File: config.mk
export PLATFORM = ihp-sg13g2
export DESIGN_NAME = mod_arbiter
export DESIGN_NICKNAME = d
export VERILOG_FILES = /design/src/rtl/mod_arbiter.sv
export SDC_FILE = /design/constraint.sdc
export NUM_CORES = 1
export LEC_CHECK = 0
export BUFFER_PORTS_ARGS = -buffer_cell sg13g2_buf_2
export CORE_UTILIZATION = 35
export CTS_CLUSTER_DIAMETER = 120
export CTS_CLUSTER_SIZE = 8
export DETAILED_ROUTE_END_ITERATION = 12
export PLACE_DENSITY = 0.62
export SKIP_LAST_GASP = 1
export SLEW_MARGIN = 20
export SYNTH_ARGS = -nofsm -noshare
export SYNTH_HDL_FRONTEND = slang
export SYNTH_SLANG_ARGS = --single-unit
File: constraint.sdc
create_clock -name clk -period 2.8 [get_ports clk]
set_input_delay 0.14 -clock clk [delete_from_list [all_inputs] [get_ports clk]]
set_output_delay 0.14 -clock clk [all_outputs]
set_load 0.02 [all_outputs]
File: src/rtl/mod_arbiter.sv
`default_nettype none
// ============================================================================
// Module   : mod_arbiter
// Brief    : Round-robin arbiter sharing one iterative A mod B unit between
//            two level-request clients; divide-by-zero is answered locally.
// Revision : 1.0 - initial release
// ============================================================================
module mod_arbiter #(
    parameter int WIDTH = 32
) (
    input  logic             clk,
    input  logic             rst_n,
    input  logic             req0,
    input  logic             req1,
    input  logic [WIDTH-1:0] a0,
    input  logic [WIDTH-1:0] b0,
    input  logic [WIDTH-1:0] a1,
    input  logic [WIDTH-1:0] b1,
    output logic             ack0,
    output logic             ack1,
    output logic [WIDTH-1:0] result,
    output logic             dz,
    output logic             busy,
    output logic             mu_start,
    output logic [WIDTH-1:0] mu_a,
    output logic [WIDTH-1:0] mu_b,
    input  logic             mu_done,
    input  logic [WIDTH-1:0] mu_result
);

    typedef enum logic [1:0] {
        ST_IDLE   = 2'd0,
        ST_LAUNCH = 2'd1,
        ST_WAIT   = 2'd2,
        ST_RESP   = 2'd3
    } state_t;

    state_t           r_state;
    logic             r_last;
    logic             r_owner;
    logic [WIDTH-1:0] r_op_a;
    logic [WIDTH-1:0] r_op_b;
    logic [WIDTH-1:0] r_result;
    logic             r_dz;
    logic             r_ack0;
    logic             r_ack1;
    logic             r_busy;
    logic             r_mu_start;

    logic             w_any_req;
    logic             w_pick1;
    logic [WIDTH-1:0] w_a_sel;
    logic [WIDTH-1:0] w_b_sel;
    logic             w_b_zero;
    logic             w_mu_drive;

    // Requester 1 wins when alone, or when both ask and 0 was served last.
    assign w_any_req  = req0 | req1;
    assign w_pick1    = req1 & (~req0 | ~r_last);
    assign w_a_sel    = w_pick1 ? a1 : a0;
    assign w_b_sel    = w_pick1 ? b1 : b0;
    assign w_b_zero   = (w_b_sel == '0);
    assign w_mu_drive = (r_state == ST_LAUNCH) || (r_state == ST_WAIT);

    always_ff @(posedge clk or negedge rst_n) begin
        if (!rst_n) begin
            r_state    <= ST_IDLE;
            r_last     <= 1'b1;
            r_owner    <= 1'b0;
            r_op_a     <= '0;
            r_op_b     <= '0;
            r_result   <= '0;
            r_dz       <= 1'b0;
            r_ack0     <= 1'b0;
            r_ack1     <= 1'b0;
            r_busy     <= 1'b0;
            r_mu_start <= 1'b0;
        end else begin
            r_ack0     <= 1'b0;
            r_ack1     <= 1'b0;
            r_mu_start <= 1'b0;
            case (r_state)
                ST_IDLE: begin
                    if (w_any_req) begin
                        r_owner <= w_pick1;
                        r_op_a  <= w_a_sel;
                        r_op_b  <= w_b_sel;
                        r_busy  <= 1'b1;
                        if (w_b_zero) begin
                            // Zero divisor never reaches the shared unit.
                            r_result <= '0;
                            r_dz     <= 1'b1;
                            r_ack0   <= ~w_pick1;
                            r_ack1   <= w_pick1;
                            r_state  <= ST_RESP;
                        end else begin
                            r_mu_start <= 1'b1;
                            r_state    <= ST_LAUNCH;
                        end
                    end
                end
                ST_LAUNCH: begin
                    r_state <= ST_WAIT;
                end
                ST_WAIT: begin
                    if (mu_done) begin
                        r_result <= mu_result;
                        r_dz     <= 1'b0;
                        r_ack0   <= ~r_owner;
                        r_ack1   <= r_owner;
                        r_state  <= ST_RESP;
                    end
                end
                ST_RESP: begin
                    r_last  <= r_owner;
                    r_busy  <= 1'b0;
                    r_state <= ST_IDLE;
                end
                default: begin
                    r_busy  <= 1'b0;
                    r_state <= ST_IDLE;
                end
            endcase
        end
    end

    assign ack0     = r_ack0;
    assign ack1     = r_ack1;
    assign result   = r_result;
    assign dz       = r_dz;
    assign busy     = r_busy;
    assign mu_start = r_mu_start;
    assign mu_a     = w_mu_drive ? r_op_a : '0;
    assign mu_b     = w_mu_drive ? r_op_b : '0;

endmodule
`default_nettype wire

==> results of run 1 <==
[report_power, final]
group          internal (mW)  switching (mW)
clock network          0.863           0.435
logic                   1.41            1.52
registers               3.07           0.285
total                   5.34            2.24
[cells in the mapped netlist (all sizes together), types with 3 or more instances]
cell type | number | area share
and2 | 66 | 0.059
o21ai | 37 | 0.033
a22oi | 33 | 0.035
nor2b | 3 | 0.0027
nand2b | 35 | 0.031
nand2 | 10 | 0.0075
nor4 | 16 | 0.025
buf | 38 | 0.058
nor2 | 5 | 0.0043
dfrbpq | 105 | 0.51
mux2 | 128 | 0.23
[metrics by stage]
step	util	std cells	setup WS [ns]	area, µm²	power [mW]
final	0.4688	802	0.8237	13250	7.584
after global routing	0.4688	802	0.5814	13250	7.983
after CTS	0.4688	802	0.7654	13250	7.663
after detailed placement	0.4409	778	1.018	12460	6.337
after global placement	0.4409	778	1.059	12460	6.288
after floorplan	-	486	1.756	10170	5.239
[registers in the layout, summed over array words and instances (netlist names)]
name and flops:
r_op_a 32, r_op_b 32, result 32, r_state 2, ack0 1, ack1 1, busy 1, dz 1
mu_start 1, r_last 1, r_owner 1
[per-layer routing]
layer / vias up / track usage / part of all wire / wire (µm)
Metal3: 80 / 0.1222 / 0.43 / 11050
Metal1: 2437 / - / - / -
Metal5: - / 0 / 0 / 0
Metal4: 0 / 0 / 0.015 / 399
Metal2: 2176 / 0.2089 / 0.56 / 14520
[worst paths after layout]
path,cells after the start,from,slack (ns),to
hold / removal,3,mu_result[4],0.05,result[4]$_DFFE_PN0P_
hold reg to reg,2,r_last$_DFFE_PN1P_,0.30,r_last$_DFFE_PN1P_
max in group asynchronous,4,rst_n,1.95,result[14]$_DFFE_PN0P_
setup reg to reg,7,r_last$_DFFE_PN1P_,1.20,r_op_a[25]$_DFFE_PN0P_
setup / recovery,8,r_state[1]$_DFFE_PN0P_,0.82,mu_a[4]
min in group asynchronous,1,rst_n,0.06,r_op_a[27]$_DFFE_PN0P_
[cell type report]
type | count | area share
multi-input combinational | 341 | 0.3343
clock inverter | 7 | 0.002876
timing repair buffer | 330 | 0.2172
sequential | 105 | 0.3883
inverter | 2 | 0.0008217
clock buffer | 17 | 0.05656
[cells by family (layout without fill, tap and decap cells)]
logic type	Yosys count	in the layout	synth area share
AO/OA/AOI/OAI	73	73	0.07160
buffers and inverters	40	356	0.05887
flip-flops	105	105	0.5058
multiplexers	128	128	0.2285
AND/OR/NAND/NOR	140	140	0.1352
[worst max-delay path, cell delays in order (launching register included)]
cell      delay [ns]
dfrbpq_1        0.22
buf_1           0.15
nand2_1         0.11
nor2b_1         0.30
buf_1           0.19
buf_1           0.16
buf_1           0.18
and2_1          0.13
buf_2           0.10
==> impl_metrics.csv, run 1 <==
group,metric,value,unit
status,status,"finished with violations",
status,violations,"fanout limit",
floorplan,tapCellCount,0,
floorplan,core,0.02826,mm²
grt,first_global_vias,5180,
sta,hold_viol,0,
cells_and_area,final.fill_count,1671,
grt,grt_pass1_wl,38.03,mm
clocking,clockBufferDepth,2,
floorplan,dieArea,0.04222,mm²
drt,drtAntennaViolNets,0,
critical_path,required,2.66,ns
drt,viasPerCell,5.852,
logic_synthesis,synth_cells,486,
logic_synthesis,synthesis.nets,651,
job,drv_cap,0,
logic_synthesis,netlist_area,0.01017,mm²
critical_path,worstSetupStartpointType,"flip-flop",
clocking,h-tree-depth,4,
sta,fmax,506.0,MHz
floorplan,num_rows,44,
floorplan,die_h,205.5,µm
drt,dr_total_vias,4693,
clocking,clk_latency,0.30,ns
cells_and_area,nets,962,
cells_and_area,layout-drive-gt1-share,0.3678,
floorplan,die_w,205.5,µm
clocking,cts_tree,"built",
critical_path,end_kind,"primary output",
logic_synthesis,yosys_warnings,1,
cells_and_area,mostFrequentLayoutCell,"buf_2",
grt,grtUsageTotal,0.08047,
grt,overflow,0,
clocking,clkTransAtPathRegs,0.03,ns
sta,fin_worst_skew,0.003790,ns
grt,grt_max_degree,17,
floorplan,ios,266,
cells_and_area,seq_area,0.005144,mm²
cells_and_area,area_growth,30.25,%
placed_design,gp_congestion,0.5941,
logic_synthesis,seq_area_frac_synth,0.5058,
clocking,hold_buffers,0,
sta,drv_fanout,1,
sta,worst_pin_slew,0.3271,ns
sta,finalSetupViolCount,0,
drt,dr.pass1.iters,4,
cells_and_area,multiInputGateArea,0.004429,mm²
clocking,root_buffer,"buf_8",
critical_path,crit_fanout,8,
clocking,cts_buffers,17,
sta,fin_crit_sh,0.7058,
drt,remaining_drc_errors,0,
sta,period_minus_slack,1.976,ns
placed_design,dp_hpwl,21.97,mm
placed_design,port_buffers,265,
clocking,clock-sinks,105,
drt,wl,25.97,mm
cells_and_area,diodes,0,
clocking,cts_resized,0,
sta,setup_tns,0,ns
cells_and_area,final_cell_mix,"buf_2, mux2_1, dfrbpq_1",
power,p_leak,1031,nW
power,ir_drop,4.915,mV
drt,drt_iter0_markers,203,
logic_synthesis,synth_ff_type,"dfrbpq_1",
logic_synthesis,syn-mean-instance-area,20.93,µm²
min_path,hold_class,"in -> reg",
logic_synthesis,synth_seq_cells,105,
drt,routedWlPerCell,32.39,µm
floorplan,start_util,0.3599,
logic_synthesis,ys_types,26,
sta,slew_headroom,0.8696,
power,power_density,572.4,mW/mm²
critical_path,critPathKind,"reg -> out",
sta,slew_violations,0,
sta,rsz0062_at_grt,"no",
sta,holdWs,0.05196,ns
grt,antenna_found_initial,0,
clocking,post_cts.repair.setup_buffers,0,
critical_path,worstPathArrival,1.84,ns
(Power assumes the default switching activity.)
==> run 2, diff against run 1 <==
PLACE_DENSITY = 0.64   (was 0.62)
clock period = 1.7 ns   (was 2.8 ns; I/O delays follow)
==> run 2 against run 1 <==
The flow still finishes with violations (fanout limit). Global-route usage up 0.19 points. Design area rose by 3.8%. Flip-flop and latch count unchanged. Register-to-register slack got worse by 0.91 ns. Sequential power increased by 65%. Combinational power up 68%. Sequential share of layout area down 1.4 points. First-iteration DRC count is 42% higher. Highest routed layer unchanged.
==> impl_metrics.csv, run 2 (synthesis gave the netlist of run 1 again) <==
group,metric,value,unit
status,status,"finished with violations",
status,violations,"fanout limit",
drt,metal3RoutedLength,11.33,mm
cells_and_area,instances_no_fill,831,
grt,grt_pass1_wl,38.66,mm
drt,wl,26.88,mm
sta,worst_pin_slew,0.2653,ns
drt,dr.pass1.iters,4,
placed_design,dp_hpwl,22.50,mm
cells_and_area,mostFrequentLayoutCell,"buf_2",
cells_and_area,layout-drive-gt1-share,0.3670,
sta,slew_headroom,0.8942,
sta,rsz0062_at_grt,"no",
sta,hold_viol,0,
placed_design,dp_cells,780,
floorplan,ios,266,
job,drv_cap,0,
clocking,clk_latency,0.30,ns
floorplan,dieArea,0.04222,mm²
cells_and_area,nets,991,
drt,wl_metal2,14.85,mm
power,power_density,915.5,mW/mm²
cells_and_area,fin_util,0.4866,
placed_design,gp_congestion,0.5838,
drt,dr_total_vias,4901,
critical_path,critPathKind,"reg -> out",
critical_path,required,1.62,ns
floorplan,die_w,205.5,µm
drt,drt_iter0_markers,288,
cells_and_area,final_cell_mix,"buf_2, mux2_1, dfrbpq_1",
grt,grt_max_degree,17,
critical_path,end_kind,"primary output",
min_path,hold_class,"in -> reg",
sta,period_minus_slack,1.483,ns
clocking,clkTransAtPathRegs,0.03,ns
drt,remaining_drc_errors,0,
sta,holdWs,0.01961,ns
critical_path,crit_fanout,8,
placed_design,port_buffers,265,
drt,routed-wl-metal4,708,µm
clocking,clock-sinks,105,
critical_path,worstPathArrival,1.40,ns
sta,slew_violations,0,
floorplan,start_util,0.3599,
sta,drv_fanout,1,
critical_path,worstSetupStartpointType,"flip-flop",
grt,overflow,0,
clocking,clockBufferDepth,2,
cells_and_area,area_growth,35.21,%
cells_and_area,multiInputGateArea,0.004433,mm²
floorplan,tapCellCount,0,
grt,antenna_found_initial,0,
sta,fin_worst_skew,0.003594,ns
floorplan,num_rows,44,
clocking,cts_buffers,17,
power,ir_drop,10.35,mV
clocking,root_buffer,"buf_8",
grt,grtUsageTotal,0.08237,
drt,drtAntennaViolNets,0,
cells_and_area,diodes,0,
floorplan,die_h,205.5,µm
sta,setup_tns,0,ns
power,p_leak,1014,nW
sta,finalSetupViolCount,0,
grt,first_global_vias,5222,
clocking,cts_tree,"built",
drt,viasPerCell,5.898,
floorplan,core,0.02826,mm²
clocking,h-tree-depth,4,
cells_and_area,seq_area,0.005144,mm²
sta,fmax,674.2,MHz
drt,routedWlPerCell,32.35,µm
cells_and_area,final.fill_count,1633,
sta,fin_crit_sh,0.8725,
[run 2: changes by cell type in the layout (fill, tap and decap cells not counted)]
cell / change
dlygate4sd3_1: +27
buf_1: -7
buf_2: +7
buf_8: +2
nor2b_1: -1
nor2b_2: +1
[run 2: critical path, stage by stage, from the launching register on]
cell and delay, ns:
dfrbpq_1 0.23, nand2_1 0.11, nor2b_2 0.19, buf_1 0.18, buf_1 0.17, and2_1 0.12
buf_2 0.11
[run 2: layout make-up]
class / count / share of cell area
clock buffers: 17 / 0.05449
clock inverters: 7 / 0.002770
flip-flops and latches: 105 / 0.3740
multi-input cells: 341 / 0.3223
inverters: 2 / 0.0007916
repair buffers: 359 / 0.2456
[run 2: repair_timing]
| action | in CTS | in global routing |
|---|---|---|
| hold buffers | 27 | 0 |
| endpoints found under the hold margin | 27 | 0 |
| setup buffers | 0 | 0 |
| endpoints found under the setup margin | 0 | 18 |
| resized for setup | 0 | 1 |
[run 2: worst paths after layout]
check                                        from                     end  slack (ns)  cells after the start
max                        r_state[0]$_DFFE_PN0P_                 mu_a[2]        0.22                      6
min                                 mu_result[19]  result[19]$_DFFE_PN0P_        0.02                      3
max reg2reg                r_state[0]$_DFFE_PN0P_  result[15]$_DFFE_PN0P_        0.29                      7
min reg2reg                    r_last$_DFFE_PN1P_      r_last$_DFFE_PN1P_        0.28                      2
max in group asynchronous                   rst_n  result[29]$_DFFE_PN0P_        1.13                      3
min in group asynchronous                   rst_n  r_op_a[22]$_DFFE_PN0P_        0.04                      1
[run 2: metrics by stage]
stage / setup WS, ns / area, µm² / total power, mW
detailed placement: 0.1466 / 12520 / 10.48
floorplan: 0.6555 / 10170 / 8.628
CTS: 0.09343 / 13750 / 12.69
global route: 0.05802 / 13750 / 13.21
global placement: 0.2127 / 12520 / 10.38
finish: 0.2168 / 13750 / 12.59
[run 2: per-layer routing]
metal	part of all wire	global-route usage	vias up
Metal2	0.55	0.2136	2271
Metal5	0	0	-
Metal3	0.42	0.1247	131
Metal4	0.026	0.0007382	0
Metal1	-	-	2499
[run 2: power by group]
group	switching [mW]	internal, mW	total, mW
sequential	0.476	5.05	5.53
clock	0.709	1.42	2.13
combinational	2.53	2.40	4.93
==> run 3, diff against run 2 <==
clock period = 1.25 ns   (was 1.7 ns; I/O delays follow)
==> run 3 against run 2 <==
The run still ends with fanout limit unresolved. Highest routed layer unchanged. Worst setup slack worse by 0.17 ns. Routed wire length down 0.27%. Clock skew rose by 0.0077 ns. Non-clock buffer count up 20. Total power grew 42%. Sequential share of layout area is 1.5 points lower. Largest cell class unchanged. Die area unchanged. Design area increased by 4.2%. Critical endpoint is now mu_a[29]. Critical path depth rose by 1. Utilization grew 2.1 points. Global-route usage barely moved. Cell count rose by 2.4%.
==> impl_metrics.csv, run 3 (synthesis gave the netlist of run 1 again) <==
group,metric,value,unit
power,power_density,1248,mW/mm²
sta,slew_violations,0,
sta,holdWs,0.01744,ns
clocking,clk_latency,0.31,ns
critical_path,crit_fanout,8,
critical_path,required,1.19,ns
grt,grtUsageTotal,0.08249,
power,ir_drop,13.20,mV
min_path,hold_class,"in -> reg",
critical_path,path_cells,"nand2_2 > nor2b_2 > buf_8 > buf_8 > buf_8 > and2_1 > buf_2",
status,violations,"fanout limit",
sta,worst_pin_slew,0.2256,ns
critical_path,path_common_cell,"buf_8",
critical_path,cp.buffers_inverters,4,
floorplan,ios,266,
drt,dr_total_vias,4890,
sta,hold_viol,0,
power,p_leak,995.6,nW
power,pwr-share-seq,0.421,
drt,drtAntennaViolNets,0,
grt,grt_max_degree,17,
grt,grt_util_metal4,0.002425,
power,p_int,12.73,mW
placed_design,gp_congestion,0.5824,
drt,wl,26.81,mm
drt,drt_iter0_markers,259,
floorplan,tapCellCount,0,
clocking,h-tree-depth,4,
grt,antenna_found_initial,0,
sta,fmax,829.3,MHz
clocking,clock-sinks,105,
drt,remaining_drc_errors,0,
floorplan,core,0.02826,mm²
sta,layout_setup_ws,0.04412,ns
placed_design,pre_cts_slack,-0.09760,ns
power,netSwitchingFraction,0.2884,
cells_and_area,nets,1011,
placed_design,dp_hpwl,21.98,mm
clocking,clockBufferDepth,2,
drt,routedWlPerCell,31.50,µm
drt,dr.pass1.iters,4,
critical_path,r2r_cells,6,
status,status,"finished with violations",
critical_path,slowest_stage,"dfrbpq_2",
critical_path,max_stage_delay,0.20,ns
sta,period_minus_slack,1.206,ns
power,p_sw,5.159,mW
floorplan,dieArea,0.04222,mm²
sta,fin_worst_skew,0.01129,ns
cells_and_area,layout-drive-gt1-share,0.3937,
power,p_clk_frac,0.162,
grt,overflow,0,
power,combPwrFrac,0.417,
cells_and_area,mostFrequentLayoutCell,"buf_2",
floorplan,die_h,205.5,µm
floorplan,die_w,205.5,µm
cells_and_area,diodes,0,
critical_path,path_depth,7,
clocking,root_buffer,"buf_8",
sta,rsz0062_at_grt,"yes",
cells_and_area,area_growth,40.96,%
clocking,cts_tree,"built",
critical_path,worstSetupStartpointType,"flip-flop",
floorplan,start_util,0.3599,
job,drv_cap,0,
grt,first_global_vias,5353,
grt,grt_pass1_wl,38.91,mm
clocking,cts_buffers,17,
grt,top_usage_layer,"Metal2",
sta,finalSetupViolCount,0,
sta,drv_fanout,1,
grt,grtUsagemetal3,0.1241,
cells_and_area,final_cell_mix,"buf_2, mux2_1, dfrbpq_1",
min_path,hold_depth,4,
critical_path,worstPathArrival,1.14,ns
sta,fin_crit_sh,0.9647,
placed_design,port_buffers,265,
grt,use_metal2,0.2132,
critical_path,path_delay_family,"buffers and inverters",
floorplan,num_rows,44,
critical_path,end_kind,"primary output",
clocking,clkTransAtPathRegs,0.03,ns
sta,slew_headroom,0.9100,
drt,viasPerCell,5.746,
critical_path,critPathKind,"reg -> out",
-- run 3: cell type report --
| class | count | area [µm²] |
|---|---|---|
| clock inverters | 7 | 38.10 |
| repair buffers | 379 | 3950 |
| multi-input cells | 341 | 4442 |
| fillers | 1572 | 13920 |
| clock buffers | 17 | 749.3 |
| inverters | 2 | 10.89 |
| flip-flops and latches | 105 | 5147 |
-- run 3: path summary, 6_finish.rpt --
check	slack, ns	endpoint	startpoint
setup / recovery	0.04	mu_a[29]	r_state[0]$_DFFE_PN0P_
hold / removal	0.02	ack1$_DFF_PN0_	mu_done
setup reg to reg	0.07	r_op_b[2]$_DFFE_PN0P_	r_last$_DFFE_PN1P_
hold reg to reg	0.28	r_last$_DFFE_PN1P_	r_last$_DFFE_PN1P_
max in group asynchronous	0.77	r_op_b[11]$_DFFE_PN0P_	rst_n
min in group asynchronous	0.11	r_op_a[3]$_DFFE_PN0P_	rst_n
-- run 3: what timing repair did --
item / CTS / global route
setup buffers: 3 / 1
pin swaps: 2 / 4
endpoints found under the hold margin: 32 / 0
hold buffers: 32 / 0
resized for setup: 16 / 15
setup endpoints to repair: 61 / 31
-- run 3: metrics by stage --
step | TNS (ns) | utilization | area [µm²] | total power, mW | cells
2_1_floorplan | 0 | - | 10170 | 11.73 | 486
3_3_place_gp | -2.516 | 0.4523 | 12780 | 14.38 | 791
3_5_place_dp | -2.011 | 0.4523 | 12780 | 14.49 | 791
4_1_cts | 0 | 0.5021 | 14190 | 17.70 | 850
5_1_grt | -0.2901 | 0.5073 | 14340 | 18.76 | 851
6_report | 0 | 0.5073 | 14340 | 17.89 | 851
-- run 3: power groups by stage --
stage               Combinational [mW]  Sequential (mW)  Clock [mW]
floorplan                         4.08             7.66           0
global placement                  6.84             7.54           0
detailed placement                6.91             7.58           0
CTS                               7.19             7.54        2.96
global route                      8.00             7.68        3.09
finish                            7.46             7.53        2.90
-- run 3: tightest hold or removal path, delay by kind of cell --
kind / cells / cell delay (ns)
buffers and inverters: 1 / 0.06
AND/OR/NAND/NOR: 2 / 0.11
AO/OA/AOI/OAI: 1 / 0.04
-- run 3: per-layer routing --
| layer | wire, µm | share of wire | vias up |
|---|---|---|---|
| Metal5 | 0 | 0 | - |
| Metal4 | 588 | 0.022 | 0 |
| Metal3 | 11030 | 0.41 | 81 |
| Metal1 | - | - | 2532 |
| Metal2 | 15190 | 0.57 | 2277 |
